[src/rtl/tsclk_gen_multi_pkg.sv]
// Package tsclk_pkg: shared constants and helpers for the multi-channel timestamp
// clock generator.
//   - Register map: CTRL at 0x0, HALF[ch] at 0x1+ch, PHASE[ch] at 0x9+ch.
//   - CTRL bit indices: bit0 enable, bit1 soft sync (write-only pulse).
//   - Reset defaults for the global enable state.
//   - decode_addr(): turns a config address into a register select plus channel.
package tsclk_pkg;

    localparam int         ADDR_W          = 4;
    localparam logic [3:0] ADDR_CTRL       = 4'h0;
    localparam logic [3:0] ADDR_HALF_BASE  = 4'h1;
    localparam logic [3:0] ADDR_PHASE_BASE = 4'h9;

    localparam int CTRL_ENABLE_BIT = 0;
    localparam int CTRL_SYNC_BIT   = 1;

    localparam logic RST_RUNNING = 1'b1;

    typedef enum logic [1:0] {
        SEL_NONE,
        SEL_CTRL,
        SEL_HALF,
        SEL_PHASE
    } reg_sel_e;

    typedef struct packed {
        reg_sel_e   sel;
        logic [2:0] ch;
    } reg_dec_t;

    // Addresses past the last channel of either bank decode to SEL_NONE,
    // so writes to them are dropped.
    function automatic reg_dec_t decode_addr(input logic [3:0] addr, input int nch);
        reg_dec_t d;
        d.sel = SEL_NONE;
        d.ch  = '0;
        if (addr == ADDR_CTRL) begin
            d.sel = SEL_CTRL;
        end else if (int'(addr) >= int'(ADDR_HALF_BASE) &&
                     int'(addr) <  int'(ADDR_HALF_BASE) + nch) begin
            d.sel = SEL_HALF;
            d.ch  = 3'(addr - ADDR_HALF_BASE);
        end else if (int'(addr) >= int'(ADDR_PHASE_BASE) &&
                     int'(addr) <  int'(ADDR_PHASE_BASE) + nch) begin
            d.sel = SEL_PHASE;
            d.ch  = 3'(addr - ADDR_PHASE_BASE);
        end
        return d;
    endfunction

endpackage

[src/rtl/tsclk_gen_multi_if.sv]
// tsclk_gen_multi_if: configuration / restart bus into the timestamp clock generator.
//   cfg_we     write strobe, one cycle per write
//   cfg_addr   register address
//   cfg_wdata  write data (DIV_W bits)
//   sync_req   synchronous restart pulse
// master drives the bus (controller side), slave receives it (generator side).
interface tsclk_gen_multi_if
    import tsclk_pkg::*;
#(
    parameter int DIV_W = 8
);
    logic              cfg_we;
    logic [ADDR_W-1:0] cfg_addr;
    logic [DIV_W-1:0]  cfg_wdata;
    logic              sync_req;

    modport master (output cfg_we, cfg_addr, cfg_wdata, sync_req);
    modport slave  (input  cfg_we, cfg_addr, cfg_wdata, sync_req);
endinterface

[src/rtl/tsclk_div_channel.sv]
// tsclk_div_channel: one glitch-free programmable divider channel.
// Ports:
//   timestamp_int_clk  clock
//   cpu_resetn         asynchronous active-low reset
//   en                 effective enable for this cycle
//   sync               restart: output low, counter preloaded from phase
//   half_we/phase_we   register write strobes for this channel
//   wdata              write data shared by both registers
//   clk_out            divided clock, straight from a flop
//   rise               high in the cycle whose edge takes clk_out 0->1
module tsclk_div_channel #(
    parameter int DIV_W = 8
) (
    input  logic             timestamp_int_clk,
    input  logic             cpu_resetn,
    input  logic             en,
    input  logic             sync,
    input  logic             half_we,
    input  logic             phase_we,
    input  logic [DIV_W-1:0] wdata,
    output logic             clk_out,
    output logic             rise
);

    logic [DIV_W-1:0] shadow_q, shadow_nxt;
    logic [DIV_W-1:0] phase_q, phase_nxt;
    logic [DIV_W-1:0] h_act_q, h_act_nxt;
    logic [DIV_W-1:0] cnt_q, cnt_nxt;
    logic             out_q, out_nxt;

    // Next-state logic. A new half-period only reaches h_act at a toggle, so no
    // half-period is ever cut short or stretched. A restart sees a write made in
    // the same cycle. When disabled, a high output still runs out its half-period
    // and falls; a low output freezes with its counter.
    always_comb begin
        shadow_nxt = half_we  ? wdata : shadow_q;
        phase_nxt  = phase_we ? wdata : phase_q;
        h_act_nxt  = h_act_q;
        cnt_nxt    = cnt_q;
        out_nxt    = out_q;
        if (sync) begin
            out_nxt   = 1'b0;
            h_act_nxt = shadow_nxt;
            cnt_nxt   = (phase_nxt < shadow_nxt) ? phase_nxt : shadow_nxt;
        end else if (en || out_q) begin
            if (cnt_q == h_act_q) begin
                out_nxt   = ~out_q;
                cnt_nxt   = '0;
                h_act_nxt = shadow_q;
            end else begin
                cnt_nxt = cnt_q + DIV_W'(1);
            end
        end
    end

    // State register; reset gives h=0, i.e. the legacy divide-by-2.
    always_ff @(posedge timestamp_int_clk or negedge cpu_resetn) begin
        if (!cpu_resetn) begin
            shadow_q <= '0;
            phase_q  <= '0;
            h_act_q  <= '0;
            cnt_q    <= '0;
            out_q    <= 1'b0;
        end else begin
            shadow_q <= shadow_nxt;
            phase_q  <= phase_nxt;
            h_act_q  <= h_act_nxt;
            cnt_q    <= cnt_nxt;
            out_q    <= out_nxt;
        end
    end

    assign clk_out = out_q;
    assign rise    = out_nxt & ~out_q;

endmodule

[src/rtl/tsclk_gen_multi.sv]
// tsclk_gen_multi: NCH-channel timestamp clock generator in the timestamp_int_clk
// domain, with a timestamp counter following channel 0.
// Ports:
//   timestamp_int_clk  clock
//   cpu_resetn         asynchronous active-low reset
//   cfg                config bus (tsclk_gen_multi_if.slave), already synchronised
//   ts_clk_out         divided clocks, one flop per channel
//   ts_count           channel-0 rising-edge count
//   ts_overflow        one-cycle pulse when ts_count wraps
//   ts_running         global enable state
//   ts_count_gray      Gray-coded ts_count (only with TSCLK_GRAY_EN defined)
// Optional feature macro: TSCLK_GRAY_EN.
module tsclk_gen_multi
    import tsclk_pkg::*;
#(
    parameter int NCH   = 4,
    parameter int DIV_W = 8,
    parameter int TS_W  = 16
) (
    input  logic               timestamp_int_clk,
    input  logic               cpu_resetn,
    tsclk_gen_multi_if.slave   cfg,
    output logic [NCH-1:0]     ts_clk_out,
    output logic [TS_W-1:0]    ts_count,
    output logic               ts_overflow,
    output logic               ts_running
`ifdef TSCLK_GRAY_EN
    ,
    output logic [TS_W-1:0]    ts_count_gray
`endif
);

    // Channel whose rising edges drive the timestamp counter.
    localparam logic [NCH-1:0] TS_SRC_MASK = NCH'(1);

    reg_dec_t         dec;
    logic             ctrl_we;
    logic             running_q, running_nxt;
    logic             sync;
    logic [NCH-1:0]   half_we, phase_we, ch_rise;
    logic [TS_W-1:0]  ts_count_q, ts_count_nxt;
    logic             ts_overflow_q, ts_overflow_nxt;

    // Register decode and global control. Enabling from the disabled state
    // counts as a restart; restart requests are dropped while disabled.
    always_comb begin
        dec         = decode_addr(cfg.cfg_addr, NCH);
        ctrl_we     = cfg.cfg_we && (dec.sel == SEL_CTRL);
        running_nxt = ctrl_we ? cfg.cfg_wdata[CTRL_ENABLE_BIT] : running_q;
        sync        = running_nxt &&
                      (cfg.sync_req ||
                       (ctrl_we && cfg.cfg_wdata[CTRL_SYNC_BIT]) ||
                       (ctrl_we && cfg.cfg_wdata[CTRL_ENABLE_BIT] && !running_q));
        for (int i = 0; i < NCH; i++) begin
            half_we[i]  = cfg.cfg_we && (dec.sel == SEL_HALF)  && (int'(dec.ch) == i);
            phase_we[i] = cfg.cfg_we && (dec.sel == SEL_PHASE) && (int'(dec.ch) == i);
        end
    end

    for (genvar ch = 0; ch < NCH; ch++) begin : g_ch
        tsclk_div_channel #(.DIV_W(DIV_W)) u_ch (
            .timestamp_int_clk (timestamp_int_clk),
            .cpu_resetn        (cpu_resetn),
            .en                (running_nxt),
            .sync              (sync),
            .half_we           (half_we[ch]),
            .phase_we          (phase_we[ch]),
            .wdata             (cfg.cfg_wdata),
            .clk_out           (ts_clk_out[ch]),
            .rise              (ch_rise[ch])
        );
    end

    // Timestamp counter: a restart clears it and suppresses a coincident wrap pulse.
    always_comb begin
        ts_count_nxt    = ts_count_q;
        ts_overflow_nxt = 1'b0;
        if (sync) begin
            ts_count_nxt = '0;
        end else if (|(ch_rise & TS_SRC_MASK)) begin
            ts_count_nxt    = ts_count_q + TS_W'(1);
            ts_overflow_nxt = &ts_count_q;
        end
    end

    always_ff @(posedge timestamp_int_clk or negedge cpu_resetn) begin
        if (!cpu_resetn) begin
            running_q     <= RST_RUNNING;
            ts_count_q    <= '0;
            ts_overflow_q <= 1'b0;
        end else begin
            running_q     <= running_nxt;
            ts_count_q    <= ts_count_nxt;
            ts_overflow_q <= ts_overflow_nxt;
        end
    end

    assign ts_count    = ts_count_q;
    assign ts_overflow = ts_overflow_q;
    assign ts_running  = running_q;

`ifdef TSCLK_GRAY_EN
    // Gray code is formed from the next count so it lines up with ts_count.
    logic [TS_W-1:0] gray_q;
    always_ff @(posedge timestamp_int_clk or negedge cpu_resetn) begin
        if (!cpu_resetn) begin
            gray_q <= '0;
        end else begin
            gray_q <= ts_count_nxt ^ (ts_count_nxt >> 1);
        end
    end
    assign ts_count_gray = gray_q;
`endif

endmodule
[src/flat_wrapper.sv]
// flat-port wrapper written by rule: the top's interface ports become plain ports
module tsclk_gen_multi_flat import tsclk_pkg::*;
#(
    parameter int NCH   = 4,
    parameter int DIV_W = 8,
    parameter int TS_W  = 16
)
  (timestamp_int_clk, cpu_resetn, ts_clk_out, ts_count, ts_overflow, ts_running, cfg_cfg_we, cfg_cfg_addr, cfg_cfg_wdata, cfg_sync_req);
  tsclk_gen_multi_if #(.DIV_W(DIV_W)) cfg_i ();
  input  logic timestamp_int_clk;
  input  logic cpu_resetn;
  output logic [NCH-1:0] ts_clk_out;
  output logic [TS_W-1:0] ts_count;
  output logic ts_overflow;
  output logic ts_running;
  input wire logic [$bits(cfg_i.cfg_we)-1:0] cfg_cfg_we;
  input wire logic [$bits(cfg_i.cfg_addr)-1:0] cfg_cfg_addr;
  input wire logic [$bits(cfg_i.cfg_wdata)-1:0] cfg_cfg_wdata;
  input wire logic [$bits(cfg_i.sync_req)-1:0] cfg_sync_req;
  assign cfg_i.cfg_we = cfg_cfg_we;
  assign cfg_i.cfg_addr = cfg_cfg_addr;
  assign cfg_i.cfg_wdata = cfg_cfg_wdata;
  assign cfg_i.sync_req = cfg_sync_req;
  tsclk_gen_multi #(.NCH(NCH), .DIV_W(DIV_W), .TS_W(TS_W)) u_core (.timestamp_int_clk(timestamp_int_clk), .cpu_resetn(cpu_resetn), .cfg(cfg_i), .ts_clk_out(ts_clk_out), .ts_count(ts_count), .ts_overflow(ts_overflow), .ts_running(ts_running));
endmodule
[config.mk]
export PLATFORM = asap7
export DESIGN_NAME = tsclk_gen_multi_flat
export DESIGN_NICKNAME = d
export VERILOG_FILES = /design/src/rtl/tsclk_gen_multi_pkg.sv /design/src/rtl/tsclk_gen_multi_if.sv /design/src/rtl/tsclk_div_channel.sv /design/src/rtl/tsclk_gen_multi.sv /design/src/flat_wrapper.sv
export SDC_FILE = /design/constraint.sdc
export NUM_CORES = 1
export LEC_CHECK = 0
export ABC_AREA = 1
export BUFFER_PORTS_ARGS = -buffer_cell BUFx2_ASAP7_75t_R
export CAP_MARGIN = 15
export CORE_UTILIZATION = 51
export CORNER = WC
export CTS_CLUSTER_DIAMETER = 30
export DETAILED_ROUTE_END_ITERATION = 7
export GPL_ROUTABILITY_DRIVEN = 0
export PLACE_DENSITY_LB_ADDON = 0.12
export SKIP_LAST_GASP = 1
export SYNTH_ARGS = -nofsm -noshare
export SYNTH_HDL_FRONTEND = slang
export SYNTH_SLANG_ARGS = --single-unit
[constraint.sdc]
# times in ps, capacitances in fF
create_clock -name timestamp_int_clk -period 540 [get_ports timestamp_int_clk]
set_input_delay 108 -clock timestamp_int_clk [delete_from_list [all_inputs] [get_ports timestamp_int_clk]]
set_output_delay 108 -clock timestamp_int_clk [all_outputs]
set_load 3 [all_outputs]
==> reports/results.txt, run 1 <==
The measured slew at the worst slew-check pin came out at 161.2 ps. The height of the die works out to 18.84 µm. The path type of the worst setup path is input port to register. The top cell types in the final layout, fill and taps aside, are BUFx2, DFFASRHQNx1, TIEHIx1. The logs give 56.86 µm² for the combined flip-flop and latch cell area and 0 for the total inserted antenna cells.

In the final layout, the multi-input gates occupy 76.81 µm². The placed cell count came out at 1542. The average instance in the mapped netlist occupies 0.1336 µm². For the total wire length after detailed routing, the log shows 2.788 mm.

The critical path goes through BUFx2 > NAND2x2 > OR4x1 > BUFx6f > BUFx2 > NAND2x1 > OA21x2 > NOR2x1 > AOI21x1 > AOI21x1 > OAI21x1 > BUFx3 > AOI21x1 > NAND2x1 > AOI21x1. In the synthesized netlist the dominant register cell turns out to be DFFASRHQNx1. The slowest stage of the critical path is the OR4x1 cell. The core utilization of the finished layout is 62.29%, and the ratio of routed vias to standard cells is 6.432.

The tools report the starting density of the core as 51.47%. The nature of the critical path endpoint was a register. The clock slew seen by the registers of the worst setup and hold paths came out at 24 ps.

The logs give 144.7 µm² for the total standard cell area after synthesis and 62 for the number of rows in the core area. In the global route stage, overall resource usage came out at 9.855%. The count of final hold-check violations was 0. The path class of the tightest hold or removal check is input port to async pin. The clock reaches the later pin of the worst-skew pair after 127 ps.

The number of primary I/O pins was 38. The region available for standard cell placement spans 281.1 µm². The worst vdd rail ir drop is 0.003583 V. The final critical path takes up 94.16% of the cycle. Number of resized instances in the post-cts repair step: 0. After detailed routing, the average wire length per cell comes to 1.774 µm. The tools report the count of synthesis-stage warnings from yosys as 1. For the highest attainable clock frequency, the log shows 1967 MHz. The cell that appears most often on the critical path is AOI21x1. The first-pass GRT wire length was 4.529 mm; the number of fill cells in the layout was 1559. The clock drives 150 sinks. The number of buffers between clock root and the deepest sink came out at 2.

Grouping stages by cell kind, the critical path spends the most delay in buffers and inverters. Data on the critical path is required at its endpoint by 647 ps. The run gives 2.190 mm as the half-perimeter wire length of the detailed placement result.

The count of antenna-violating nets left after detailed routing is 0, and the largest stage delay on the critical path is 64 ps. The largest total area in the synthesized netlist belongs to DFFASRHQNx1. The number of remaining DRC errors is 0. The worst setup path is launched from an input port.

After synthesis, the cell types taking the most area are DFFASRHQNx1, NAND2x1, AO21x1. Setup repair after global routing left no endpoint under its margin. The register area share after synthesis was 39.30%.

The tools report the final-report setup violation count as 0. The detailed router placed 10110 vias in this run. The clock skew is 7.991 ps, and the final non-filler cell total is 1572. Once the clock tree was built, the setup fixing pass inserted 0 buffers. Headroom to the max-slew limit came out at 49.64%. TritonCTS built the clock tree.

The first-pass iteration count of the detailed router came out at 4. The minimum clock period after layout came out at 508.5 ps. After synthesis the netlist holds a flip-flop and latch count of 150. The total CTS buffers came out at 17. Leaving out fill and tap cells, the most frequent cell in the layout is BUFx2. The number of H-tree branching levels is 4. CTS placed an instance of BUFx4 at the clock tree root. For the via count of the first global-routing pass, the log shows 9367. Synthesis produced a netlist whose cell count is 1083. The async set-or-reset flop fraction in the synthesized netlist works out to 100.0%.

The maximum fanout count along the critical path works out to 13. The die area came out at 355.1 µm². The sum of overflow across all layers after global routing was 0; the count of buffers from port buffering was 37. The number of buffers and inverters on the critical path is 4. The width of the die works out to 18.84 µm. The run gives 1454 as the net count of the finished layout.

Summed over all cells, the static leakage comes to 1724 nW. The fraction of final layout cells with drive strength greater than 1 works out to 31.35%. The share of synthesized area in the top cell type comes to 39.30%. Entering global routing, the biggest net connects 53 pins. The area growth from synthesis to final layout was 21.03%.

For the number of pins with negative max-slew slack in the final report, the log shows 0. The run finished with clean final reports. The netlist uses 37 different library cells. The total power divided by cell area came out at 7974 nW/µm².

For the count of routing violations after the opening detailed-route iteration, the log shows 172. Max-cap violations in this run came to 0. After routing, the total negative slack on setup checks comes to 0 ps. For the worst setup path, the data arrival time is 616 ps.
==> registers in the layout (all words and copies together), names as in the netlist <==
signal                     cells
u_core.ts_overflow             1
u_core.g_ch.u_ch.clk_out       4
u_core.ts_count               16
u_core.g_ch.u_ch.phase_q      32
u_core.g_ch.u_ch.h_act_q      32
u_core.g_ch.u_ch.shadow_q     32
u_core.ts_running              1
u_core.g_ch.u_ch.cnt_q        32
==> report_power, final <==
group | leakage (nW) | internal [mW] | switching (mW)
Combinational | 1270 | 0.377 | 0.352
Clock | 97.1 | 0.140 | 0.0939
Sequential | 359 | 0.354 | 0.0771
==> synthesized netlist by cell type (2+ instances only) <==
cell / count
AND2x2: 45
AND3x1: 21
AND4x1: 10
AO21x1: 121
AO32x1: 2
AOI21x1: 80
BUFx12f: 2
BUFx2: 35
BUFx3: 5
BUFx6f: 8
DFFASRHQNx1: 150
INVx1: 134
INVx2: 13
NAND2x1: 136
NAND2x2: 7
NAND3x1: 15
NOR2x1: 94
NOR2x2: 3
NOR3x1: 4
OA211x2: 2
OA21x2: 37
OAI21x1: 73
OR2x2: 6
OR3x1: 4
OR4x1: 7
XNOR2x1: 2
XNOR2x2: 32
XOR2x1: 2
XOR2x2: 25
==> repair_timing <==
action	CTS	global route
endpoints found under the setup margin	0	0
hold buffers	1	0
endpoints found under the hold margin	30	0
==> path summary, 6_finish.rpt <==
| path | from | cells past startpoint | slack [ps] | to |
|---|---|---|---|---|
| hold / removal | cpu_resetn | 2 | 15 | u_core.g_ch[3].u_ch.clk_out |
| setup reg to reg | u_core.g_ch[0].u_ch.cnt_q[3] | 12 | 32 | u_core.ts_count[12] |
| min in group timestamp_int_clk | cfg_cfg_wdata[7] | 2 | 40 | u_core.g_ch[1].u_ch.phase_q[7] |
| hold reg to reg | u_core.g_ch[1].u_ch.h_act_q[7] | 1 | 84 | u_core.g_ch[1].u_ch.h_act_q[7] |
| setup / recovery | cfg_cfg_addr[3] | 15 | 32 | u_core.g_ch[0].u_ch.cnt_q[3] |
| max in group asynchronous | cpu_resetn | 3 | 362 | u_core.g_ch[1].u_ch.h_act_q[4] |
==> cell families (layout without fill, tap and decap cells) <==
kind of cell / count (synthesis) / count (layout) / synth area share [%]
other: 1 / 150 / 0.03023
DFF: 150 / 150 / 39.30
and+or+nand+nor: 354 / 354 / 22.98
AOI/OAI and AO/OA: 318 / 318 / 22.96
xor gates and xnor gates: 61 / 61 / 6.802
buffers and inverters: 199 / 415 / 7.920
==> metal layers <==
layer	wire length, µm	track usage, %	part of all wire, %
M2	1129	23.35	40
M3	1428	20.46	51
M4	193	2.376	6.9
M5	36	1.824	1.3
M6	0	0	0
M7	0	0	0
==> final cells by class <==
cell class                 instances  share of cell area, %
inverter                         149                  4.088
multi-input combinational        733                  43.86
sequential                       150                  32.47
timing repair buffer             237                  10.96
clock buffer                      27                  2.723
clock inverter                     2                0.08326
tie                              150                  3.747
tap                              124                  2.065
==> per-stage QoR <==
stage               hold WS [ps]  total power [mW]  worst slack, ps  area (µm²)
floorplan                  65.16             1.023           -68.67       152.4
finish                     15.04             1.396            31.52       175.1
detailed placement         85.20             1.168           -89.12       170.1
global route               12.94             1.451            10.52       175.1
CTS                        16.38             1.403            30.58       175.1
global placement           84.19             1.160           -82.69       170.1
(Power assumes the default switching activity.)
==> run 2, diff against run 1 <==
- clock period: 540 -> 650 ps (I/O delays scaled with it)
==> reports/results.txt, run 2 (synthesis gave the netlist of run 1 again) <==
The count of clock tree sinks was 150 (unchanged). Counting I/O delays and the setup requirement, the final critical path takes 553.8 ps. The cell at the root of the clock tree was BUFx4 (unchanged).

The run finished with clean final reports. Number of fill cells in the layout: 1569 (was 1559). Measured slew at the worst slew-check pin: 184.5 ps (was 161.2 ps). The run gives 3 (was 4) as the first-pass iteration count of the detailed router. Count of buffers from port buffering: 37 (unchanged).

The run gives 636 ps (was 616 ps) as the data arrival time at the worst-slack endpoint. The run gives 17 (unchanged) as the total CTS buffers. The count of routing violations after the opening detailed-route iteration was 204 (was 172). Setup repair after global routing left no endpoint under its margin.

The leakage component of the power is 1583 nW (was 1724 nW), and the worst hold slack across all endpoints is 26.80 ps (was 15.04 ps). Sum of M4 wire segment lengths after detailed routing: 178 µm (was 193 µm). The final non-filler cell total is 1487 (was 1572), and the number of rows in the core area is 62 (unchanged). The tools report the fraction of power consumed by combinational cells as 50.9% (was 52.3%). Commonest cells after routing, fill and taps aside: DFFASRHQNx1, TIEHIx1, NAND2x1 (was BUFx2, DFFASRHQNx1, TIEHIx1). The count of antenna-violating nets left after detailed routing was 0 (unchanged).

The logs give 1806 MHz for the highest attainable clock frequency and 1.447 mm (was 1.428 mm) for the detailed-routed wire length on M3. Nature of the critical path endpoint: a register (unchanged). TritonCTS built the clock tree. The placed cell count was 1455 (was 1542).

Chain of cells forming the critical path: BUFx2 > BUFx6f > NOR2x1 > BUFx3 > AND2x2 > OAI21x1 > INVx1 > NOR2x1 > BUFx2 > BUFx3 > AND3x1 > OAI21x1 > OAI21x1 (was BUFx2 > NAND2x2 > OR4x1 > BUFx6f > BUFx2 > NAND2x1 > OA21x2 > NOR2x1 > AOI21x1 > AOI21x1 > OAI21x1 > BUFx3 > AOI21x1 > NAND2x1 > AOI21x1). Clock slew seen by the registers of the worst setup and hold paths: 23 ps (was 24 ps). The height of the die was 18.84 µm (unchanged); the worst-skew pair later-pin latency was 127 ps (about the same). The ratio of routed vias to standard cells was 6.624 (was 6.432); the wire length on M2 was 1.125 mm (was 1.129 mm). For the worst vdd rail ir drop, the log shows 0.003388 V (was 0.003583 V). The most used cell along the critical path is OAI21x1 (was AOI21x1). The maximum fanout count along the critical path was 27 (was 13). The number of H-tree branching levels was 4 (unchanged); the pin count of the biggest net entering global routing was 72 (was 53). Startpoint of the lowest-slack register-to-register path: u_core.g_ch[0].u_ch.cnt_q[0] (was u_core.g_ch[0].u_ch.cnt_q[3]). For the total inserted antenna cells, the log shows 0 (unchanged). The capturing point of the worst reg2reg path is u_core.ts_count[12] (unchanged). The fraction of final layout cells with drive strength greater than 1 is 26.27% (was 31.35%). The worst path required time is 733 ps (was 647 ps).

The logs give 51.47% (unchanged) for the starting density of the core and 0 (unchanged) for the number of pins with negative max-slew slack in the final report. The half-perimeter wire length of the detailed placement result was 2.130 mm (was 2.190 mm); the number of remaining DRC errors was 0 (unchanged). The slowest stage cell on the critical path was BUFx3 (was OR4x1).

The setup TNS was 0 ps (unchanged). The tools report the count of final hold-check violations as 0 (unchanged). The logs give 9850 (was 10110) for the number of vias after detailed routing and 1367 (was 1454) for the net count of the finished layout. Width of the die: 18.84 µm (unchanged).

The total routing resource utilization after global routing came out at 9.843% (was 9.855%). The clock skew came out at 8.671 ps (was 7.991 ps). Area growth from synthesis to final layout: 15.68% (was 21.03%). The logs give 355.1 µm² (unchanged) for the die area and 2 (unchanged) for the number of buffers between clock root and the deepest sink. The final-report setup violation count came out at 0 (unchanged). The number of buffer and inverter instances along the worst setup path is 6 (was 4), and the via count of the first global-routing pass is 9162 (was 9367). The final cycle utilization of the critical path is 85.19%, and the first-pass GRT wire length is 4.538 mm (was 4.529 mm). The logs give 0.4373 mW (was 0.5235 mW) for the net switching component of the power and 2.790 mm (was 2.788 mm) for the total wire length after detailed routing.

The worst-case setup slack after placement was -31.48 ps (was -89.12 ps); the cell depth of the worst flop-to-flop path was 11 (was 12). The proportion of power drawn by flip-flops and latches was 32.3% (was 30.9%); the core area was 281.1 µm² (unchanged). The total power divided by cell area came out at 6725 nW/µm² (was 7974 nW/µm²).

The largest stage delay on the critical path was 89 ps (was 64 ps). The class of the most critical hold timing path was input port to async pin (unchanged). The relative max-transition margin is 42.34% (was 49.64%).

Kind of cell adding the most delay to the critical path: buffers and inverters (unchanged). The run gives 16.9% (was 16.8%) as the clock network fraction of design power. The switching share of power was 38.84% (was 37.49%); the number of primary I/O pins was 38 (unchanged). Nature of the critical path startpoint: an input port (unchanged). The logs give 120 ps (was 32 ps) for the worst setup slack for register-to-register paths and 0.6868 mW (was 0.8711 mW) for the internal cell power.

The tools report the final worst setup slack as 96.24 ps (was 31.52 ps). The sum of overflow across all layers after global routing was 0 (unchanged); the max-capacitance violation count was 0 (unchanged). The wire length per cell after detailed routing came out at 1.876 µm (was 1.774 µm). The path type of the worst setup path was input port to register (unchanged).
run 2: what timing repair did:
| item | 4_1_cts | 5_1_grt |
|---|---|---|
| hold buffers | 0 | 1 |
| gates resized for setup | 0 | 0 |
| endpoints found under the setup margin | 0 | 0 |
| setup buffers | 0 | 0 |
| endpoints found under the hold margin | 0 | 4 |
run 2: routing by layer:
| metal | share of wire (%) | vias to the layer above | global-route usage (%) |
|---|---|---|---|
| M7 | 0 | - | 0 |
| M4 | 6.4 | 33 | 1.994 |
| M2 | 40 | 5563 | 23.47 |
| M6 | 0 | 0 | 0 |
| M3 | 52 | 411 | 20.59 |
| M1 | - | 3843 | - |
| M5 | 1.4 | 0 | 1.858 |
run 2: worst max path at each step:
stage,start,to,slack (ps),depth (start not counted)
after floorplan,cfg_cfg_addr[3],u_core.g_ch[1].u_ch.cnt_q[0],16,15
after global placement,cfg_cfg_addr[3],u_core.g_ch[3].u_ch.cnt_q[7],-32,13
after detailed placement,cfg_cfg_addr[3],u_core.g_ch[3].u_ch.cnt_q[7],-31,13
after CTS,cfg_cfg_addr[3],u_core.g_ch[3].u_ch.cnt_q[7],95,13
after global routing,cfg_cfg_addr[1],u_core.g_ch[3].u_ch.cnt_q[7],79,13
final,cfg_cfg_addr[3],u_core.g_ch[3].u_ch.cnt_q[7],96,13
run 2: worst reg2reg max path, delay by kind of cell, from the launching register on:
family	cells	stage delay, ps
xor+xnor	1	67
compound gates	2	39
flops	1	129
buf+inv	1	43
simple gates	7	219
run 2: layout make-up:
cell class	count	area, µm²	share of cell area [%]
tie	150	6.561	3.920
tap	124	3.616	2.160
clock inverter	10	0.8748	0.5226
inverter	149	6.809	4.068
timing repair buffer	150	12.41	7.413
multi-input combinational	733	76.33	45.60
sequential	150	56.86	33.97
clock buffer	21	3.922	2.343
run 2: per-stage QoR:
| stage | area, µm² | util, % | total power [mW] |
|---|---|---|---|
| floorplan | 151.2 | - | 0.8461 |
| global placement | 162.5 | 57.81 | 0.9360 |
| detailed placement | 162.5 | 57.81 | 0.9416 |
| CTS | 167.3 | 59.51 | 1.132 |
| global route | 167.4 | 59.54 | 1.172 |
| finish | 167.4 | 59.54 | 1.126 |
run 2: power by group through the flow:
stage / registers (mW) / clock network (mW) / logic [mW]
6_report: 0.363 / 0.190 / 0.573
5_1_grt: 0.369 / 0.200 / 0.603
4_1_cts: 0.364 / 0.193 / 0.575
3_5_place_dp: 0.367 / 0 / 0.574
3_3_place_gp: 0.367 / 0 / 0.569
2_1_floorplan: 0.356 / 0 / 0.490
==> run 3, diff against run 2 <==
- clock period: 650 -> 480 ps (I/O delays scaled with it)
==> reports/results.txt, run 3 (synthesis gave the netlist of run 1 again) <==
The flow ran to the end, but the final reports show violations. The final reports fail on negative setup slack. Starting density of the core: 51.47% (unchanged). The startpoint of the lowest-slack register-to-register path is u_core.g_ch[0].u_ch.h_act_q[7] (was u_core.g_ch[0].u_ch.cnt_q[0]). The number of primary I/O pins was 38 (unchanged).

Net switching component of the power: 0.6183 mW (was 0.4373 mW). The tools report the number of vias after detailed routing as 10480 (was 9850). The count of buffers from port buffering works out to 37 (unchanged). The clock slew seen by the registers of the worst setup and hold paths is 24 ps (was 23 ps). The wire length per cell after detailed routing was 1.737 µm (was 1.876 µm); the number of rows in the core area was 62 (unchanged).

The switching share of power is 37.69% (was 38.84%). For the internal cell power, the log shows 1.020 mW (was 0.6868 mW). The total wire length after detailed routing is 2.848 mm (was 2.790 mm). The maximum fanout count along the critical path was 5 (was 27); the half-perimeter wire length of the detailed placement result was 2.188 mm (was 2.130 mm). The combined flip-flop and latch cell area was 56.86 µm² (unchanged). The cell depth of the worst flop-to-flop path was 11 (unchanged); the count of routing violations after the opening detailed-route iteration was 148 (was 204).

The number of pins with negative max-slew slack in the final report was 0 (unchanged). The path type of the worst setup path is register to register (was input port to register). For the highest attainable clock frequency, the log shows 2067 MHz.

Capturing point of the worst reg2reg path: u_core.ts_count[12] (unchanged). The total inserted antenna cells came out at 0 (unchanged). For the worst vdd rail ir drop, the log shows 0.004191 V (was 0.003388 V).

The run gives 9733 (was 9162) as the via count of the first global-routing pass. The logs give 77.54 µm² (was 76.33 µm²) for the multi-input logic area and 127 ps (about the same) for the worst-skew pair later-pin latency. The sum of overflow across all layers after global routing is 0 (unchanged), and the clock skew is 8.559 ps (was 8.671 ps). The ratio of routed vias to standard cells works out to 6.390 (was 6.624). The number of H-tree branching levels was 4 (unchanged). The run gives 1 (was 0) as the final-report setup violation count.

The total power divided by cell area is 8959 nW/µm² (was 6725 nW/µm²), and the total power consumption of the routed design is 1.641 mW (was 1.126 mW). For the total CTS buffers, the log shows 17 (unchanged). The cell at the root of the clock tree is BUFx4 (unchanged). Core area: 281.1 µm² (unchanged). The proportion of power drawn by flip-flops and latches is 29.0% (was 32.3%). The logs give 574 ps (was 636 ps) for the data arrival time at the worst-slack endpoint and 1519 (was 1367) for the net count of the finished layout.

The first-pass iteration count of the detailed router came out at 4 (was 3). Width of the die: 18.84 µm (unchanged). The nature of the critical path startpoint was a register (was an input port). For the number of buffers between clock root and the deepest sink, the log shows 2 (unchanged). The final worst setup slack came out at -3.757 ps (was 96.24 ps). TritonCTS built the clock tree. The run gives 16.8% (was 16.9%) as the clock network fraction of design power. The tools report the nature of the critical path endpoint as a register (unchanged). The final cycle utilization of the critical path was 100.8%; the count of antenna-violating nets left after detailed routing was 0 (unchanged). The tools report the number of fill cells in the layout as 1621 (was 1569). The height of the die was 18.84 µm (unchanged); the total routing resource utilization after global routing was 10.01% (was 9.843%). The worst path required time was 570 ps (was 733 ps); the die area was 355.1 µm² (unchanged). The library cell used most frequently in the layout, excluding fill and tap cells, is BUFx2. The core utilization of the finished layout was 65.14% (was 59.54%); the pin count of the biggest net entering global routing was 68 (was 72). The class of the most critical hold timing path is input port to async pin (unchanged). The placed cell count is 1587 (was 1455).

For the max-capacitance violation count, the log shows 0 (unchanged). The logs give 1890 nW (was 1583 nW) for the leakage component of the power and 150 (unchanged) for the count of clock tree sinks. Commonest cells after routing, fill and taps aside: BUFx2, DFFASRHQNx1, TIEHIx1 (was DFFASRHQNx1, TIEHIx1, NAND2x1).

For the relative max-transition margin, the log shows 40.64% (was 42.34%). The number of remaining DRC errors is 0 (unchanged), and the measured slew at the worst slew-check pin is 189.9 ps (was 184.5 ps). The first-pass GRT wire length is 4.647 mm (was 4.538 mm).

Fraction of power consumed by combinational cells: 54.2% (was 50.9%). The final non-filler cell total is 1640 (was 1487). The area growth from synthesis to final layout works out to 26.56% (was 15.68%). The tools report the worst setup slack for register-to-register paths as -4 ps (was 120 ps).

Setup repair after global routing could not meet its margin everywhere. The fraction of final layout cells with drive strength greater than 1 was 35.69% (was 26.27%); the minimum clock period after layout was 483.8 ps. The run gives 0 (unchanged) as the count of final hold-check violations.
==> run 3: changes by cell type in the layout (fill, tap and decap cells not counted), sizes merged <==
| cell | before | now |
|---|---|---|
| CKINVDC | 0 | 1 |
| INV | 159 | 156 |
| BUF | 171 | 326 |
==> run 3: what timing repair did <==
item,in CTS,in global routing
cloned,1,1
endpoints found under the setup margin,41,48
hold endpoints to repair,63,0
gates resized for setup,5,31
setup buffers,5,13
pin swaps,5,33
hold buffers,1,0
==> run 3: final cells by class <==
class                   instances  area share, %
repair buffers                302          14.20
clock buffers                  24          2.460
multi-input cells             733          42.34
inverters                     149          3.989
flip-flops and latches        150          31.05
clock inverters                 8         0.3981
tie cells                     150          3.583
well taps                     124          1.975
==> run 3: worst max path at each step <==
stage | startpoint | end | slack [ps] | cells after the start
finish | u_core.g_ch[0].u_ch.h_act_q[7] | u_core.ts_count[12] | -4 | 11
global route | u_core.g_ch[0].u_ch.cnt_q[0] | u_core.ts_count[12] | -23 | 11
CTS | u_core.g_ch[0].u_ch.h_act_q[1] | u_core.ts_count[10] | -2 | 11
detailed placement | cfg_cfg_addr[3] | u_core.g_ch[0].u_ch.cnt_q[3] | -134 | 15
global placement | cfg_cfg_addr[3] | u_core.g_ch[0].u_ch.cnt_q[3] | -128 | 15
floorplan | cfg_cfg_addr[0] | u_core.g_ch[1].u_ch.cnt_q[1] | -117 | 15
==> run 3: worst max-delay path, cell delays in order (launching register included) <==
cell	delay [ps]
DFFASRHQNx1	103
XOR2x2	61
NOR2x1	19
NAND2x1	20
NOR2x1	25
AND4x2	47
NAND3x2	27
NOR3x1	29
NAND3x1	38
BUFx3	40
OAI21x1	17
AOI21x1	22
==> run 3: power by group through the flow <==
stage,Clock [mW],Combinational (mW),Sequential [mW]
floorplan,0,0.683,0.482
detailed placement,0,0.871,0.481
finish,0.276,0.889,0.476
global route,0.289,0.933,0.483
CTS,0.279,0.879,0.476
global placement,0,0.862,0.481
==> run 3: routing by layer <==
layer	GRT usage, %	up-vias	routed length (µm)
M7	0	-	0
M6	0	0	0
M5	1.721	0	28
M4	2.289	26	201
M3	20.82	380	1481
M2	23.89	5924	1137
M1	-	4150	-
==> run 3: through the flow <==
stage	TNS [ps]	area [µm²]	worst slack, ps	hold slack, ps
4_1_cts	-2.149	180.9	-2.149	12.20
3_3_place_gp	-9358	174.9	-128.1	83.84
6_report	-3.757	183.1	-3.757	8.658
5_1_grt	-268.0	183.1	-22.90	8.033
2_1_floorplan	-4341	153.6	-116.7	53.16
3_5_place_dp	-9622	174.9	-134.4	84.25
